**src/rtl/advanced_packet_fifo_if.sv**
```systemverilog
`default_nettype none
// ============================================================================
// Module      : advanced_packet_fifo_if
// Description : Bundles the write, read and status signals of
//               advanced_packet_fifo.
//               - master modport: producer/consumer side.
//               - slave modport : the FIFO itself.
//               Optional threshold signals exist only when
//               ADVANCED_PACKET_FIFO_THRESHOLDS_EN is defined.
// Ports       : flush, write_enable/data/last/drop, read_enable (to FIFO);
//               read_data/last, empty/not_empty, full/not_full, write_miss,
//               read_error, packet_dropped, level, pending_level,
//               packet_count (from FIFO).
// Revision    : 1.0 - initial release
// ============================================================================
interface advanced_packet_fifo_if #(
  parameter int WIDTH      = 8,
  parameter int DEPTH      = 8,
  parameter int DEPTH_LOG2 = $clog2(DEPTH)
);
  logic                  flush;
  logic                  write_enable;
  logic [WIDTH-1:0]      write_data;
  logic                  write_last;
  logic                  write_drop;
  logic                  read_enable;
  logic [WIDTH-1:0]      read_data;
  logic                  read_last;
  logic                  empty;
  logic                  not_empty;
  logic                  full;
  logic                  not_full;
  logic                  write_miss;
  logic                  read_error;
  logic                  packet_dropped;
  logic [DEPTH_LOG2:0]   level;
  logic [DEPTH_LOG2:0]   pending_level;
  logic [DEPTH_LOG2:0]   packet_count;
`ifdef ADVANCED_PACKET_FIFO_THRESHOLDS_EN
  logic [DEPTH_LOG2:0]   lower_threshold_level;
  logic [DEPTH_LOG2:0]   upper_threshold_level;
  logic                  lower_threshold_status;
  logic                  upper_threshold_status;
  logic                  almost_empty;
  logic                  almost_full;
`endif

  modport master (
`ifdef ADVANCED_PACKET_FIFO_THRESHOLDS_EN
    output lower_threshold_level, upper_threshold_level,
    input  lower_threshold_status, upper_threshold_status,
    input  almost_empty, almost_full,
`endif
    output flush, write_enable, write_data, write_last, write_drop,
    output read_enable,
    input  read_data, read_last, empty, not_empty, full, not_full,
    input  write_miss, read_error, packet_dropped,
    input  level, pending_level, packet_count
  );

  modport slave (
`ifdef ADVANCED_PACKET_FIFO_THRESHOLDS_EN
    input  lower_threshold_level, upper_threshold_level,
    output lower_threshold_status, upper_threshold_status,
    output almost_empty, almost_full,
`endif
    input  flush, write_enable, write_data, write_last, write_drop,
    input  read_enable,
    output read_data, read_last, empty, not_empty, full, not_full,
    output write_miss, read_error, packet_dropped,
    output level, pending_level, packet_count
  );
endinterface : advanced_packet_fifo_if
`default_nettype wire

```
**src/rtl/advanced_packet_fifo.sv**
```systemverilog
`default_nettype none
// ============================================================================
// Module      : advanced_packet_fifo
// Description : Packet-mode FIFO with speculative writes.
//               - Beats are written at a speculative write pointer.
//               - A packet becomes visible to the reader only when its last
//                 beat commits it.
//               - A partial packet can be discarded with write_drop, or is
//                 discarded automatically on overflow.
//               Optional feature macro: ADVANCED_PACKET_FIFO_THRESHOLDS_EN
//               (adds threshold compare and almost_empty/almost_full outputs).
// Ports       : clock        - rising-edge clock
//               resetn       - asynchronous active-low reset
//               bus (slave)  - write side, read side and status signals
//                              (see advanced_packet_fifo_if)
// Revision    : 1.0 - initial release
// ============================================================================
module advanced_packet_fifo #(
  parameter int WIDTH      = 8,
  parameter int DEPTH      = 8,
  parameter int DEPTH_LOG2 = $clog2(DEPTH)
) (
  input  wire                   clock,
  input  wire                   resetn,
  advanced_packet_fifo_if.slave bus
);

  localparam int                 c_AW        = DEPTH_LOG2;
  localparam logic [c_AW:0]      c_DEPTH_PTR = (c_AW+1)'(DEPTH);
  localparam logic [c_AW:0]      c_ONE       = (c_AW+1)'(1);

  typedef enum logic [0:0] {
    ST_ACCEPT   = 1'b0,
    ST_DROPPING = 1'b1
  } state_t;

  // Entry layout: {last, data}
  logic [WIDTH:0]  r_mem [DEPTH];

  state_t          r_state;
  state_t          w_state_next;

  logic [c_AW:0]   r_wp;   // speculative write pointer
  logic [c_AW:0]   r_cp;   // commit pointer (end of last complete packet)
  logic [c_AW:0]   r_rp;   // read pointer
  logic [c_AW:0]   r_packet_count;
  logic            r_write_miss;
  logic            r_read_error;
  logic            r_packet_dropped;

  logic [c_AW:0]   w_wp_next;
  logic [c_AW:0]   w_cp_next;
  logic            w_store;
  logic            w_commit;
  logic            w_miss_next;
  logic            w_dropped_next;

  logic [c_AW:0]   w_level;
  logic [c_AW:0]   w_pending;
  logic [c_AW:0]   w_used;
  logic            w_full;
  logic            w_empty;
  logic [WIDTH:0]  w_head;
  logic            w_read_ok;
  logic            w_read_error_next;
  logic            w_pop_last;

  // --------------------------------------------------------------------------
  // Pointer-derived status. The wrap bit makes full and empty distinguishable.
  // --------------------------------------------------------------------------
  assign w_level   = r_cp - r_rp;
  assign w_pending = r_wp - r_cp;
  assign w_used    = r_wp - r_rp;
  assign w_full    = (w_used == c_DEPTH_PTR);
  assign w_empty   = (w_level == '0);
  assign w_head    = r_mem[r_rp[c_AW-1:0]];

  // --------------------------------------------------------------------------
  // Write-side state machine: next state and pointer updates
  // --------------------------------------------------------------------------
  always_comb begin
    w_state_next   = r_state;
    w_wp_next      = r_wp;
    w_cp_next      = r_cp;
    w_store        = 1'b0;
    w_commit       = 1'b0;
    w_miss_next    = 1'b0;
    w_dropped_next = 1'b0;

    if (bus.write_drop) begin
      // Explicit discard wins over any beat presented in the same cycle.
      w_wp_next      = r_cp;
      w_state_next   = ST_ACCEPT;
      w_dropped_next = (w_pending != '0) || (r_state == ST_DROPPING);
    end else if (bus.write_enable) begin
      case (r_state)
        ST_ACCEPT: begin
          if (!w_full) begin
            w_store   = 1'b1;
            w_wp_next = r_wp + c_ONE;
            if (bus.write_last) begin
              w_cp_next = r_wp + c_ONE;
              w_commit  = 1'b1;
            end
          end else begin
            // Overflow: abandon the partial packet. If this beat was not
            // the last one, swallow the remainder of the packet silently.
            w_miss_next = 1'b1;
            w_wp_next   = r_cp;
            if (bus.write_last) begin
              w_dropped_next = 1'b1;
            end else begin
              w_state_next = ST_DROPPING;
            end
          end
        end
        ST_DROPPING: begin
          if (bus.write_last) begin
            w_dropped_next = 1'b1;
            w_state_next   = ST_ACCEPT;
          end
        end
        default: begin
          w_state_next = ST_ACCEPT;
        end
      endcase
    end
  end

  // --------------------------------------------------------------------------
  // Read side: decisions use pre-cycle empty, so a beat committed this cycle
  // is not readable until the next one.
  // --------------------------------------------------------------------------
  always_comb begin
    w_read_ok         = bus.read_enable && !w_empty;
    w_read_error_next = bus.read_enable && w_empty;
    w_pop_last        = w_read_ok && w_head[WIDTH];
  end

  // --------------------------------------------------------------------------
  // State register
  // --------------------------------------------------------------------------
  always_ff @(posedge clock or negedge resetn) begin
    if (!resetn) begin
      r_state <= ST_ACCEPT;
    end else if (bus.flush) begin
      r_state <= ST_ACCEPT;
    end else begin
      r_state <= w_state_next;
    end
  end

  // --------------------------------------------------------------------------
  // Pointers, packet counter and event pulses
  // --------------------------------------------------------------------------
  always_ff @(posedge clock or negedge resetn) begin
    if (!resetn) begin
      r_wp             <= '0;
      r_cp             <= '0;
      r_rp             <= '0;
      r_packet_count   <= '0;
      r_write_miss     <= 1'b0;
      r_read_error     <= 1'b0;
      r_packet_dropped <= 1'b0;
    end else if (bus.flush) begin
      r_wp             <= '0;
      r_cp             <= '0;
      r_rp             <= '0;
      r_packet_count   <= '0;
      r_write_miss     <= 1'b0;
      r_read_error     <= 1'b0;
      r_packet_dropped <= 1'b0;
    end else begin
      r_wp             <= w_wp_next;
      r_cp             <= w_cp_next;
      r_write_miss     <= w_miss_next;
      r_read_error     <= w_read_error_next;
      r_packet_dropped <= w_dropped_next;
      if (w_read_ok) begin
        r_rp <= r_rp + c_ONE;
      end
      // Simultaneous commit and last-beat read cancel out.
      if (w_commit && !w_pop_last) begin
        r_packet_count <= r_packet_count + c_ONE;
      end else if (!w_commit && w_pop_last) begin
        r_packet_count <= r_packet_count - c_ONE;
      end
    end
  end

  // --------------------------------------------------------------------------
  // Storage array (not reset; contents are qualified by the pointers)
  // --------------------------------------------------------------------------
  always_ff @(posedge clock) begin
    if (w_store && !bus.flush) begin
      r_mem[r_wp[c_AW-1:0]] <= {bus.write_last, bus.write_data};
    end
  end

  // --------------------------------------------------------------------------
  // Outputs
  // --------------------------------------------------------------------------
  assign bus.read_data      = w_head[WIDTH-1:0];
  assign bus.read_last      = w_head[WIDTH];
  assign bus.empty          = w_empty;
  assign bus.not_empty      = !w_empty;
  assign bus.full           = w_full;
  assign bus.not_full       = !w_full;
  assign bus.write_miss     = r_write_miss;
  assign bus.read_error     = r_read_error;
  assign bus.packet_dropped = r_packet_dropped;
  assign bus.level          = w_level;
  assign bus.pending_level  = w_pending;
  assign bus.packet_count   = r_packet_count;

`ifdef ADVANCED_PACKET_FIFO_THRESHOLDS_EN
  // The upper threshold counts pending beats too, so a producer can be
  // throttled before a large packet overflows.
  assign bus.lower_threshold_status = (w_level <= bus.lower_threshold_level);
  assign bus.upper_threshold_status =
    ((w_level + w_pending) >= bus.upper_threshold_level);
  assign bus.almost_empty           = (w_level == c_ONE);
  assign bus.almost_full            = ((c_DEPTH_PTR - w_used) == c_ONE);
`endif

endmodule : advanced_packet_fifo
`default_nettype wire

```
**src/flat_wrapper.sv**
```systemverilog
// flat-port wrapper written by rule: the top's interface ports become plain ports
module advanced_packet_fifo_flat 
#(
  parameter int WIDTH      = 8,
  parameter int DEPTH      = 8,
  parameter int DEPTH_LOG2 = $clog2(DEPTH)
)
  (clock, resetn, bus_flush, bus_write_enable, bus_write_data, bus_write_last, bus_write_drop, bus_read_enable, bus_read_data, bus_read_last, bus_empty, bus_not_empty, bus_full, bus_not_full, bus_write_miss, bus_read_error, bus_packet_dropped, bus_level, bus_pending_level, bus_packet_count);
  advanced_packet_fifo_if #(.WIDTH(WIDTH), .DEPTH(DEPTH), .DEPTH_LOG2(DEPTH_LOG2)) bus_i ();
  input  wire clock;
  input  wire resetn;
  input wire logic [$bits(bus_i.flush)-1:0] bus_flush;
  input wire logic [$bits(bus_i.write_enable)-1:0] bus_write_enable;
  input wire logic [$bits(bus_i.write_data)-1:0] bus_write_data;
  input wire logic [$bits(bus_i.write_last)-1:0] bus_write_last;
  input wire logic [$bits(bus_i.write_drop)-1:0] bus_write_drop;
  input wire logic [$bits(bus_i.read_enable)-1:0] bus_read_enable;
  output wire logic [$bits(bus_i.read_data)-1:0] bus_read_data;
  output wire logic [$bits(bus_i.read_last)-1:0] bus_read_last;
  output wire logic [$bits(bus_i.empty)-1:0] bus_empty;
  output wire logic [$bits(bus_i.not_empty)-1:0] bus_not_empty;
  output wire logic [$bits(bus_i.full)-1:0] bus_full;
  output wire logic [$bits(bus_i.not_full)-1:0] bus_not_full;
  output wire logic [$bits(bus_i.write_miss)-1:0] bus_write_miss;
  output wire logic [$bits(bus_i.read_error)-1:0] bus_read_error;
  output wire logic [$bits(bus_i.packet_dropped)-1:0] bus_packet_dropped;
  output wire logic [$bits(bus_i.level)-1:0] bus_level;
  output wire logic [$bits(bus_i.pending_level)-1:0] bus_pending_level;
  output wire logic [$bits(bus_i.packet_count)-1:0] bus_packet_count;
  assign bus_i.flush = bus_flush;
  assign bus_i.write_enable = bus_write_enable;
  assign bus_i.write_data = bus_write_data;
  assign bus_i.write_last = bus_write_last;
  assign bus_i.write_drop = bus_write_drop;
  assign bus_i.read_enable = bus_read_enable;
  assign bus_read_data = bus_i.read_data;
  assign bus_read_last = bus_i.read_last;
  assign bus_empty = bus_i.empty;
  assign bus_not_empty = bus_i.not_empty;
  assign bus_full = bus_i.full;
  assign bus_not_full = bus_i.not_full;
  assign bus_write_miss = bus_i.write_miss;
  assign bus_read_error = bus_i.read_error;
  assign bus_packet_dropped = bus_i.packet_dropped;
  assign bus_level = bus_i.level;
  assign bus_pending_level = bus_i.pending_level;
  assign bus_packet_count = bus_i.packet_count;
  advanced_packet_fifo #(.WIDTH(WIDTH), .DEPTH(DEPTH), .DEPTH_LOG2(DEPTH_LOG2)) u_core (.clock(clock), .resetn(resetn), .bus(bus_i));
endmodule
```
**config.mk**
```make
export PLATFORM = ihp-sg13g2
export DESIGN_NAME = advanced_packet_fifo_flat
export DESIGN_NICKNAME = d
export VERILOG_FILES = /design/src/rtl/advanced_packet_fifo_if.sv /design/src/rtl/advanced_packet_fifo.sv /design/src/flat_wrapper.sv
export SDC_FILE = /design/constraint.sdc
export NUM_CORES = 1
export LEC_CHECK = 0
export BUFFER_PORTS_ARGS = -buffer_cell sg13g2_buf_1
export CAP_MARGIN = 20
export CORE_MARGIN = 25
export CORE_UTILIZATION = 40
export CTS_CLUSTER_DIAMETER = 120
export DETAILED_ROUTE_END_ITERATION = 7
export SLEW_MARGIN = 20
export SYNTH_ARGS = -nofsm -noshare
export SYNTH_HDL_FRONTEND = slang
export SYNTH_SLANG_ARGS = --single-unit
```
**constraint.sdc**
```tcl
create_clock -name clock -period 1.4 [get_ports clock]
set_input_delay 0.07 -clock clock [delete_from_list [all_inputs] [get_ports clock]]
set_output_delay 0.07 -clock clock [all_outputs]
set_load 0.1 [all_outputs]
```
* Yosys cells after proc, flatten, opt, wreduce, memory -nomap -nowiden *
Memories as Yosys holds them, arrays and structs flattened.
Index checks and enable logic that the tools add are counted.
Widths: inputs -> output; s select.

word-level totals
  output and inout bits = 28
  bits of input ports = 15
  bits in writable memories = 72
  logic and storage cells = 87
  memories = 1
  flip-flop bits (word level) = 20

memories
  memory        words  bits a word  rd ports  clocked after memory_dff  wr ports  RTL line                    text
  u_core.r_mem  8      9            1         0                         1         advanced_packet_fifo.sv:38  logic [WIDTH:0] r_mem [DEPTH];

cells by class
  equality and inequality tests = 5
  muxes and demuxes = 44
  bitwise gates (word level) = 1
  reduce and logical (&&, ||, !) cells = 21
  add/sub/neg operators = 7

operators with widths
  operator             count
  $mux 4               16
  $mux 1               26
  $add 4x1->4 const B  3
  $sub 4x4->4          3
  $logic_and 1x1->1    6
  $ne 2x2->1 const B   3
  $reduce_bool 2->1    3
  $reduce_bool 3->1    2
  $logic_not 1->1      5
  $reduce_and 5->1     1
  $eq 4x4->1 const B   1
  $logic_not 4->1      1
  $pmux 1 s2           2
  $reduce_bool 4->1    1
  $sub 4x1->4 const B  1
  $ne 3x3->1 const B   1
  $reduce_and 2->1     1
  $logic_or 1x1->1     1
  $not 1->1            1

* Depth between registers and ports, before layout *
Gate-level depths: netlist (run 1).

  word-level depth = 11
  mapped depth = 10
  mapped depth without buffers = 7

* Least setup slack after synthesis (run 1) *
OpenSTA, ideal clock, no wires.

  path kind = reg-to-reg
  from = register u_core.r_cp[0]
  to = register u_core.r_packet_dropped (netlist: u_core.bus.packet_dropped)
  setup time = 0.139 ns
  required time = 1.261 ns
  clock period less this slack = 1.675 ns
  path slack = -0.275 ns
  path buffers = 0
  data arrival time = 1.536 ns
  cell stages (with the launch flop) = 7
  cells stage by stage = dfrbpq_1 -> nor2b_1 -> o21ai_1 -> nand2_1 -> xnor2_1 -> nor4_1 -> a221oi_1

on the way
  cells in the longest elaborated chain, start to end = 5

RTL lines
  what                            RTL line                     text
  start, declared                 advanced_packet_fifo.sv:44   logic [c_AW:0] r_cp;
  start signal, assigned          advanced_packet_fifo.sv:175  r_cp <= w_cp_next;
  $sub 4x4->4                     advanced_packet_fifo.sv:72   assign w_pending = r_wp - r_cp;
  named net bus_pending_level[2]  flat_wrapper.sv:28           output wire logic [$bits(bus_i.pending_level)-1:0] bus_pending_level;
  $reduce_bool 4->1               advanced_packet_fifo.sv:94   w_dropped_next = (w_pending != '0) || (r_state == ST_DROPPING);
  $logic_or 1x1->1                advanced_packet_fifo.sv:94
  $mux 1                          advanced_packet_fifo.sv:90   if (bus.write_drop) begin
  $mux 1                          advanced_packet_fifo.sv:165  end else if (bus.flush) begin
  end signal, assigned            advanced_packet_fifo.sv:178  r_packet_dropped <= w_dropped_next;
  end, declared                   advanced_packet_fifo.sv:49   logic r_packet_dropped;

The timed path passes the listed nets, and every way through them passes these cells.
A chain may end at the register's enable or synchronous reset.

* Worst setup path in the final report (run 1) *
  from = register u_core.r_rp[0]
  to = output port bus_level[3]

on the way
  cells in the longest elaborated chain, start to end = 1

RTL lines
  what                    RTL line                     text
  start, declared         advanced_packet_fifo.sv:45   logic [c_AW:0] r_rp;
  start signal, assigned  advanced_packet_fifo.sv:180  r_rp <= r_rp + c_ONE;
  $sub 4x4->4             advanced_packet_fifo.sv:71   assign w_level = r_cp - r_rp;
  end, declared           flat_wrapper.sv:27           output wire logic [$bits(bus_i.level)-1:0] bus_level;

Every way passes these cells.

==> run summary, run 1 <==
The count of filler cells inserted in the layout is 1120. In this run, synthesis produced a sequential element count of 92. In this run the critical register-to-register path is launched from u_core.r_rp[0]$_DFFE_PN0P_. The tool flagged a number of max-cap violations equal to 0. The count of input and output buffers is 42. The transition time at the pin with the least slew margin is between 0.4 and 0.5 ns.

Sorting the synthesized cells by how often they occur yields dfrbpq_1, mux2_1, nor2_1, xnor2_1, buf_1. Dividing the detail-routed via count by the number of cells gives 5.68. The final-report setup violation count is 3. The worst setup path is captured at an output port. The analysis attributes to cell leakage a power of 710 nW. In the final layout, the share of cells above drive strength 1 is 0.143. The smallest clock period supported by the final layout is computed as approximately 1.4 ns.

The primary flip-flop cell chosen by synthesis mapping is dfrbpq_1. The post-synthesis instance total came out at between 300 and 400. STA classifies the critical path startpoint as a flip-flop.

For this run, the register share of the synthesized area comes to 0.523. The worst-case IR drop observed on VDD is 11200 µV. From synthesis to final layout, the design area changed by 27.0%.

The ratio of final minimum period to clock period is 1.02. Static timing analysis puts the maximum clock frequency at 0.701 GHz. In the post-synthesis netlist, the biggest area contributors are dfrbpq_1, mux2_1, mux4_1, xnor2_1, nor2_1. Setup repair after global routing could not meet its margin everywhere.

The clock transition at the register clock pins on the worst setup and hold paths after CTS came out at approximately 0.03 ns. The post-layout instance area came out at 10900 µm². Counting the buffers created by CTS gives 17. The cell area after placement came out at 9650 µm². Data on the critical path is required at its endpoint by 1.33 ns. The data arrival time of the worst path came out at 1.36 ns. The number of standard-cell rows in the floorplan is 38. The power density of the placed cells came out at a little under 800 nW/µm². The number of nets at the end of the flow is 562. The pin count of the biggest net entering global routing is 17. The post-route DRC violation count came out at 0. The detailed-routing wirelength on Metal2 is 8420 µm. TritonCTS built the clock tree. The wire length on Metal3 is 6970 µm. The buffer depth of the longest clock path came out at 2. The number of warnings reported in the yosys synthesis log is 1. The max-fanout violation count is 1. The final weighted congestion in routability-driven placement came out at 0.523. The tap cell count is 0. The routed wire length came out at between 15000 and 20000 µm. The largest fanout on the critical path came out at 5. The worst pin sits at a relative slew slack of 0.826. Setup slack on the critical path of the routed design comes to -0.0275 ns.

The final number of max-transition violations is 0. The diode insertion count for antenna repair came out at 0. The number of routed nets with antenna violations is 0. The number of DRC markers after the initial detailed-route iteration is 158. The later pin in the worst-skew pair is clocked with a latency of 0.30 ns. The effective utilization at floorplan came out at 0.411. For this design the top-level I/O count stands at 43. The share of synthesized area in the top cell type comes to 0.523. The number of antenna violations at the first check in global routing is 0. The height of the die came out at 197 µm. For this run, the total global-route usage over all layers was measured as 0.0537. The x dimension of the die is 197 µm.

The first detailed-routing pass took 5 iterations. The clock drives 92 sinks. The critical path is of the flip-flop to output port type.

Detailed placement ended at an HPWL of approximately 12000 µm. In this run the mean area of a mapped cell was 22.7 µm². Detailed routing placed a total of 100 µm of wire on Metal4.

The most common cell in the synthesized netlist is dfrbpq_1. The checks that failed: fanout limit, setup timing. The worst min-delay path startpoint is bus_write_last.

The total global routing overflow came out at 0. The aggregate negative setup slack came out at -0.0549 ns. The path class of the tightest hold or removal check is input port to flip-flop. The worst hold slack came out at 0.0483 ns. The completed layout was analyzed and its total power is about 8.6 mW. The final count of hold timing violations came out at 0.

The via count of the first global-routing pass came to 3385. The flow ran to the end, but the final reports show violations. The total standard cell area after synthesis is 8610 µm². The launch point of the worst path is u_core.r_rp[0]$_DFFE_PN0P_. The count of cell types in the netlist is 31. The core footprint came out at between 20000 and 25000 µm². The final worst clock skew came out at 0.00744 ns. The first global-routing pass estimated 23500 µm of wire. The via count of the routed design is 3180. The biggest area contributor in the post-synthesis netlist is dfrbpq_1. The floorplan step defined a die boundary enclosing between 30000 and 40000 µm². In this run the number of H-tree levels came out at 4. The cell at the root of the clock tree is buf_8. Dividing the detail-routed wire length by the instance count gives roughly 28 µm.
[cell families (layout without fill, tap and decap cells)]
family | after synthesis | count (layout) | synth area share
multiplexers | 104 | 104 | 0.261
flip-flops | 92 | 92 | 0.523
AND/OR/NAND/NOR | 84 | 84 | 0.0872
buffers and inverters | 50 | 160 | 0.0598
XOR/XNOR | 25 | 25 | 0.0421
AO/OA/AOI/OAI | 23 | 23 | 0.0257
other | 1 | 72 | 0.000843
[per-stage QoR]
step / worst slack (ns) / instances / utilization
2_1_floorplan: -0.173 / 450 / -
3_3_place_gp: 0.0582 / 502 / 0.461
3_5_place_dp: 0.0123 / 502 / 0.461
4_1_cts: -0.0270 / 543 / 0.509
5_1_grt: -0.160 / 560 / 0.522
6_report: -0.0275 / 560 / 0.522
[layout by cell type, fill, tap and decap left out, drive strengths merged, types with 7 or more instances in the layout]
master	count
mux2	86
xnor2	20
o21ai	11
dfrbpq	92
nand3	8
nor3	8
buf	143
inv	14
nor2	21
mux4	18
a21oi	9
tiehi	72
nand2	14
nor2b	7
[power by group]
part | internal, mW | switching, mW | total [mW]
clock | 1.81 | 0.824 | 2.63
combinational | 0.851 | 1.07 | 1.93
sequential | 3.95 | 0.110 | 4.06
total | 6.60 | 2.01 | 8.61
[worst max-delay path: stages (launching register included)]
cell and delay, ns:
dfrbpq_2 0.21, nor2b_2 0.14, nor2_2 0.04, o21ai_1 0.18, nor2_2 0.07, o21ai_1 0.13, xnor2_1 0.14, buf_8 0.14
[path summary, 6_finish.rpt]
path,to,slack (ns),cells past startpoint
max reg2reg,u_core.r_mem[4][2]$_DFFE_PP_,0.04,8
min reg2reg,u_core.r_mem[6][7]$_DFFE_PP_,0.32,1
min,u_core.r_state$_DFFE_PN0P_,0.05,3
max in group asynchronous,u_core.r_wp[1]$_DFFE_PN0P_,1.05,2
min in group asynchronous,u_core.r_cp[0]$_DFFE_PN0P_,0.10,1
max,bus_level[3],-0.03,7
[sequential cells by signal (all words and copies together), names as in the netlist]
| name | flops |
|---|---|
| u_core.r_state | 1 |
| u_core.r_rp | 4 |
| u_core.r_mem | 72 |
| u_core.bus.read_error | 1 |
| u_core.bus.packet_dropped | 1 |
| u_core.r_cp | 4 |
| u_core.bus.write_miss | 1 |
| u_core.r_wp | 4 |
| u_core.bus.packet_count | 4 |
[area by class of cell]
type,count,area (µm²),area share
clock buffer,28,829,0.0758
clock inverter,4,21.8,0.00199
inverter,10,68.9,0.00631
multi-input combinational,236,3610,0.330
sequential,92,4510,0.413
tie,72,523,0.0478
timing repair buffer,118,1370,0.125
[layer usage]
metal,part of all wire,track usage
Metal4,0.0065,0
Metal5,0,0
Metal2,0.54,0.133
Metal3,0.45,0.0870
[what timing repair did]
action                                  4_1_cts  5_1_grt
hold endpoints to repair                      2        0
endpoints found under the setup margin       12       26
setup buffers                                 6       18
hold buffers                                  3        0
gates resized for setup                      18       25
pin swaps                                     8       13
(Power assumes the default switching activity.)
==> run 2: changes to the inputs <==
--- a/config.mk
+++ b/config.mk
@@ -11,6 +11,7 @@
 export CORE_UTILIZATION = 40
 export CTS_CLUSTER_DIAMETER = 120
 export DETAILED_ROUTE_END_ITERATION = 7
+export GPL_TIMING_DRIVEN = 0
 export SLEW_MARGIN = 20
 export SYNTH_ARGS = -nofsm -noshare
 export SYNTH_HDL_FRONTEND = slang
==> run 2 against run 1 <==
Compared with the run above:
- the run still ends with fanout limit, setup timing unresolved
- total power increased by 1.1%
- sequential power about the same
- largest power group unchanged
- clock skew increased by 0.0058 ns
- critical path depth increased by 2
- sequential share of layout area decreased by 2.4 points
- cell count increased by 2.9%
- register-to-register slack got worse by 0.03 ns
- global-route usage increased by 0.38 points
- final area increased by 6.1%
- worst setup slack improved by 0.026 ns
==> run summary, run 2 (synthesis gave the netlist of run 1 again) <==
The area enclosed by the die boundary came out at 38700 µm². The min-delay analysis places its worst path in the category input port to flip-flop. The buffer depth of the longest clock path is 2. The final count of hold timing violations came out at 0. Setup violations remaining at the end of the flow were counted as 1.

The final reports fail on fanout limit, setup timing. The region available for standard cell placement spans 21000 µm². The height of the die is about 200 µm. The number of DRC markers after the initial detailed-route iteration is 192. The maximum achievable frequency came out at 0.714 GHz. Leaving out fill and tap cells, the most frequent cell in the layout is dfrbpq_1. The number of levels in the clock H-tree is 4. The routed wirelength normalized by instance count is approximately 29 µm. The cell area after placement is between 9000 and 10000 µm². The worst min-delay path startpoint is bus_write_last.

The worst setup path is captured at an output port. The pin count of the biggest net entering global routing is 17. The analysis attributes to cell leakage a power of 686 nW. For this run, design rule violations remaining after detail routing come to 0.

The critical path starts at u_core.r_wp[0]$_DFFE_PN0P_. Data arrives at the worst endpoint at 1.33 ns. At the later pin of the worst-skew pair, clock insertion delay measures 0.30 ns. The number of antenna violations at the first check in global routing was 0. The startpoint of the worst register-to-register path is u_core.r_rp[0]$_DFFE_PN0P_. The clock transition at the register clock pins on the worst setup and hold paths after CTS came out at ~0.03 ns. In the finished design, the share of the clock period the worst path needs comes to 1.00. The root buffer cell chosen for the clock tree is buf_8. The number of sinks handled by clock tree synthesis came out at 92. The flow ran to the end, but the final reports show violations. The boundary pin count is 43. In this run the top signal layer used is Metal4. The core occupancy in the finished layout came out at 0.554. Of the cells placed in the final design, the portion with a size suffix greater than 1 is 0.181. The effective utilization at floorplan is 0.411. The final number of max-transition violations came out at 0. The clock arrives with 0.0133 ns of skew.

After floorplanning, the core was divided into 38 placement rows. In this run the tool buffered the top-level ports with 33 buffer cells. The detailed-routing wirelength on Metal2 is 9180 µm.

The peak supply drop is slightly below 9000 µV. TritonCTS built the clock tree. The routed design uses 206 µm of Metal4 wire. The number of buffers created by CTS is 17. The wire length on Metal3 is 7330 µm. The max-fanout violation count was 1.

The total global routing overflow came out at 0. The worst endpoint required time is around 1.3 ns. The power density of the placed cells came out at approximately 750 nW/µm². The diode insertion count for antenna repair came out at 0. Headroom to the max-slew limit came out at 0.829. The transition time at the pin with the least slew margin came out at approximately 0.43 ns. Summed over all layers, the routed wires come to ~17000 µm. The design received a total of 0 well taps at floorplan. The number of search-and-repair iterations in the first detailed-routing pass is 4. The x dimension of the die is 197 µm.

The via count of the routed design came out at 3297. In the layout the commonest cells are dfrbpq_1, mux2_1, buf_1, tiehi, buf_8. The overall track demand over capacity in global routing came out at 0.0575.

The number of nets at the end of the flow is 578. The type of the worst setup path is flip-flop to output port. Relative to the synthesized area, the layout overhead comes to 34.7%. The register with the most flip-flops in the layout has about 70 of them. The worst setup path is launched from a flip-flop. The via count of the first global-routing pass is 3473. Setup repair after global routing could not meet its margin everywhere. Across all setup checks in the final design, the least slack found is -0.00124 ns. Once layout is done, the placed cells without fillers occupy 11600 µm². The number of routed nets with antenna violations came out at 0.

Counting I/O delays and the setup requirement, the final critical path takes 1.40 ns. The final weighted congestion in routability-driven placement is roughly 0.52. The HPWL after detailed placement is around 11000 µm.

In this run the worst path has a maximum fanout of 5. The number of maximum-capacitance violations came out at 0. The global-route wire length before repair is 24800 µm. The average via count per standard cell is 5.72.
==> run 2: cell types whose count changed in the layout (fill, tap and decap cells not counted), moves of 2 or more <==
cell,previous run,this run
nand2b_2,0,2
nand2b_1,4,2
buf_16,17,27
buf_1,78,73
nor3_2,0,2
nor3_1,8,6
buf_8,23,32
buf_2,17,19
==> run 2: through the flow <==
stage	instances	TNS (ns)	total power, mW	hold WS [ns]	setup slack, ns
finish	576	-0.00124	8.71	0.0140	-0.00124
global route	576	-0.837	8.97	0.0202	-0.122
global placement	483	-2.08	5.66	0.227	-0.271
CTS	552	0	8.54	0.00108	0.000231
detailed placement	508	-24.28	5.69	0.239	-0.471
floorplan	450	-0.253	5.41	0.131	-0.173
==> run 2: repair_timing <==
action                                 4_1_cts  5_1_grt
gates cloned                                 0        0
endpoints found under the hold margin        2        0
pin swaps                                    7       17
setup buffers                               13       26
gates resized for setup                     89       59
setup endpoints to repair                   96       79
hold buffers                                 3        0
==> run 2: final timing paths <==
kind / end / depth (start not counted) / slack [ns]
min in group asynchronous: u_core.r_rp[0]$_DFFE_PN0P_ / 2 / 0.14
worst min register to register: u_core.r_wp[1]$_DFFE_PN0P_ / 2 / 0.32
worst max register to register: u_core.bus.packet_count[3]$_DFFE_PN0P_ / 10 / 0.01
worst min-delay path: u_core.r_mem[2][8]$_DFFE_PP_ / 2 / 0.01
max in group asynchronous: u_core.r_wp[0]$_DFFE_PN0P_ / 3 / 0.94
worst max-delay path: bus_pending_level[3] / 9 / -0.001
==> run 2: layer usage <==
| layer | GRT usage | vias to the layer above |
|---|---|---|
| Metal5 | 0 | - |
| Metal4 | 0 | 0 |
| Metal1 | - | 1727 |
| Metal2 | 0.142 | 1534 |
| Metal3 | 0.0933 | 36 |
==> run 2: layout make-up <==
class	count	area (µm²)
sequential	92	4520
clock inverter	4	21.8
timing repair buffer	100	1540
multi-input combinational	236	3630
tie	72	523
buffer	34	477
inverter	10	67.1
fill	1080	9360
clock buffer	28	829
==> run 2: power breakdown <==
group | internal, mW | total, mW | switching (mW)
clock | 1.81 | 2.63 | 0.829
sequential | 3.95 | 4.05 | 0.104
combinational | 0.925 | 2.02 | 1.10
total | 6.68 | 8.71 | 2.03
==> run 2: critical path, stage by stage, from the launching register on <==
cell and delay (ns):
dfrbpq_1 0.19, buf_8 0.08, nor2b_2 0.04, o21ai_1 0.15, buf_1 0.11, nand3_1 0.08
a21oi_1 0.10, xnor2_1 0.11, inv_1 0.07, buf_8 0.11
==> run 3: changes to the inputs <==
--- a/config.mk
+++ b/config.mk
@@ -7,7 +7,6 @@
 export LEC_CHECK = 0
 export BUFFER_PORTS_ARGS = -buffer_cell sg13g2_buf_1
 export CAP_MARGIN = 20
-export CORE_MARGIN = 25
 export CORE_UTILIZATION = 40
 export CTS_CLUSTER_DIAMETER = 120
 export DETAILED_ROUTE_END_ITERATION = 7
==> run 3 against run 2 <==
Compared with the run above:
- the flow still finishes with violations (fanout limit, setup timing)
- clock skew fell by 0.0073 ns
- die area fell by 15%
- hold slack improved by 0.011 ns
- non-clock buffer count fell by 17
- worst setup slack got worse by 0.0093 ns
- first-iteration DRC count fell by 31%
- sequential power barely moved
- combinational power fell by 5%
- final area fell by 2.8%
- maximum frequency fell by 0.66%
- via count fell by 1.1%
- count of clock-buffer cells in the layout did not move
- critical path type unchanged
- largest cell class unchanged
- highest routed layer unchanged
==> run summary, run 3 (synthesis gave the netlist of run 1 again) <==
The startpoint identified for the worst register-to-register timing path is u_core.r_rp[2]$_DFFE_PN0P_. After detailed routing, the average wire length per cell comes to 28.5 µm. For the final database, setup skew stands at between 0.005 and 0.006 ns. In this run the deepest clock path goes through 2 buffers. The final number of max-transition violations is 0. The average via count per standard cell came out at ~5.8. The max-fanout violation count came to 1. The final-report setup violation count came out at 1. The Metal4 wire length came out at 168 µm. The analysis attributes to cell leakage a power of roughly 710 nW.

The normalized max-slew margin is 0.830. The worst hold slack is 0.0248 ns. The worst reg-to-reg path cell count came out at 10.

The area enclosed by the die boundary came out at 33000 µm². The largest fanout on the critical path is 6. The detailed router placed roughly 3300 vias in this run.

The type of the worst setup path is flip-flop to output port. Across the run, the number of max-cap violations was 0. The kind of end point of the critical path is an output port.

The final critical-path setup slack came out at -0.0105 ns. For this design, the sink count on the clock tree is slightly above 90. Dividing total power by cell area gives a power density of roughly 770 nW/µm². The routed wire length came out at 15900 µm. The boundary pin count came out at 43.

The x dimension of the die is 182 µm. For this block, the initial DRC count from the detailed router was between 100 and 150. The worst-case IR drop observed on VDD is 8450 µV. For this run, design rule violations remaining after detail routing come to 0.

The worst setup path is launched from a flip-flop. The cell count after placement came out at slightly above 500. Tap insertion was completed with 0 tapcells.

The number of nets at the end of the flow came out at 561. Across every metal layer, demand over resource in global routing totals 0.0663. The shortest period the worst path allows is 1.41 ns. At the worst endpoint, the arrival time is approximately 1.3 ns. The number of antenna violations at the first check in global routing came out at 0.

The first global-routing pass estimated between 20000 and 25000 µm of wire. The flow ran to the end, but the final reports show violations. At the later pin of the worst-skew pair, clock insertion delay measures 0.30 ns. The clock transition at the register clock pins on the worst setup and hold paths after CTS is approximately 0.030 ns. The pin count of the biggest net entering global routing came out at 17. The height of the die came out at 182 µm. The core footprint came out at around 21000 µm². The register-to-register path setup slack is 0 ns. The maximum achievable frequency is 0.709 GHz. The tightest min-delay check is of the input port to flip-flop type.

The wire length on Metal3 is 7140 µm. The final weighted congestion in routability-driven placement came out at 0.464. The H-tree was split into 4 levels. For this run, the detailed router's first-pass iteration total came to 4. In the finished design, the share of the clock period the worst path needs comes to 1.01.

The detailed-routing wirelength on Metal2 is ~8600 µm. The library cells used most frequently in the layout, excluding fill and tap cells, are dfrbpq_1, mux2_1, tiehi, buf_1, buf_8. The via count of the first global-routing pass is about 3400. The layout overhead on the synthesized area is 31.0%.

For this run, the share of the core covered by cells in the final layout is 0.536. The cell sitting at the root of the clock tree is a buf_8. The effective utilization at floorplan came out at 0.409. The number of standard-cell rows in the floorplan came out at 38. The count of cells along the worst hold path came out at 3. Leaving out fill and tap cells, the most frequent cell in the layout is dfrbpq_1. TritonCTS built the clock tree. The total global routing overflow is 0. The endpoint of the worst register-to-register path is u_core.bus.packet_count[3]$_DFFE_PN0P_. The worst hold path begins at bus_write_enable. The worst endpoint required time is 1.33 ns. Setup repair after global routing could not meet its margin everywhere.

Clock tree synthesis inserted a total of 17 buffers. The worst min-delay path endpoint is u_core.r_state$_DFFE_PN0P_. In this run the remaining antenna-violating nets after routing total 0. The count of input and output buffers is 33. The diode insertion count for antenna repair is 0. After detailed routing, no signal wire sits above Metal4.

The final cell count without fillers is 559. The transition time at the pin with the least slew margin came out at 0.426 ns. The checks that failed: fanout limit, setup timing. The HPWL after detailed placement came out at between 10000 and 15000 µm.

The final count of hold timing violations is 0. The register with the most flip-flops in the layout has slightly above 70 of them. The proportion of layout cells with a drive suffix above 1 came out at 0.177.
==> run 3: cell count changes in the layout (fill, tap and decap cells not counted), sizes merged <==
cell  delta
buf     -17
==> run 3: critical path: stages (launching register included) <==
cell	delay (ns)
dfrbpq_1	0.19
buf_8	0.08
nor2b_2	0.12
nor2_2	0.04
o21ai_1	0.15
nor2_1	0.07
o21ai_1	0.12
xnor2_1	0.13
buf_8	0.14
==> run 3: cell type report <==
cell class | instances | area (µm²)
Fill cell | 1077 | 9750
Sequential cell | 92 | 4520
Multi-Input combinational cell | 236 | 3620
Timing Repair Buffer | 85 | 1300
Clock buffer | 28 | 829
Tie cell | 72 | 523
Buffer | 32 | 399
Inverter | 10 | 67.1
Clock inverter | 4 | 21.8
==> run 3: repair_timing <==
| item | in CTS | in global routing |
|---|---|---|
| hold buffers | 3 | 0 |
| hold endpoints to repair | 2 | 0 |
| pin swaps | 5 | 17 |
| setup buffers | 7 | 19 |
| endpoints found under the setup margin | 95 | 85 |
| resized for setup | 89 | 41 |
| gates cloned | 0 | 0 |
==> run 3: worst max path at each step <==
stage	cells after the start	slack, ns	end	from
2_1_floorplan	7	-0.17	u_core.bus.packet_dropped$_DFF_PN0_	u_core.r_wp[0]$_DFFE_PN0P_
3_3_place_gp	6	-0.32	bus_read_data[0]	u_core.r_rp[1]$_DFFE_PN0P_
3_5_place_dp	8	-0.51	bus_read_data[1]	u_core.r_rp[1]$_DFFE_PN0P_
4_1_cts	11	-0.05	u_core.bus.packet_count[3]$_DFFE_PN0P_	u_core.r_wp[3]$_DFFE_PN0P_
5_1_grt	8	-0.1	bus_level[3]	u_core.r_rp[0]$_DFFE_PN0P_
6_report	8	-0.01	bus_level[3]	u_core.r_rp[0]$_DFFE_PN0P_
==> run 3: metal layers <==
layer,GRT usage,vias up
Metal1,-,1699
Metal2,0.165,1516
Metal3,0.106,45
Metal4,0,0
Metal5,0,-
==> run 3: power by group <==
part,internal (mW),switching (mW)
Clock,1.81,0.863
Sequential,3.95,0.0987
Combinational,0.843,1.07
Total,6.60,2.04
==> run 3: metrics by stage <==
stage	cell area, µm²	TNS (ns)	worst slack [ns]	power [mW]
after detailed placement	9560	-23.82	-0.507	5.69
after floorplan	9140	-0.253	-0.173	5.41
final	11300	-0.0105	-0.0105	8.63
after global routing	11300	-0.554	-0.0987	8.89
after CTS	11000	-0.0474	-0.0474	8.57
after global placement	9380	-2.49	-0.317	5.65
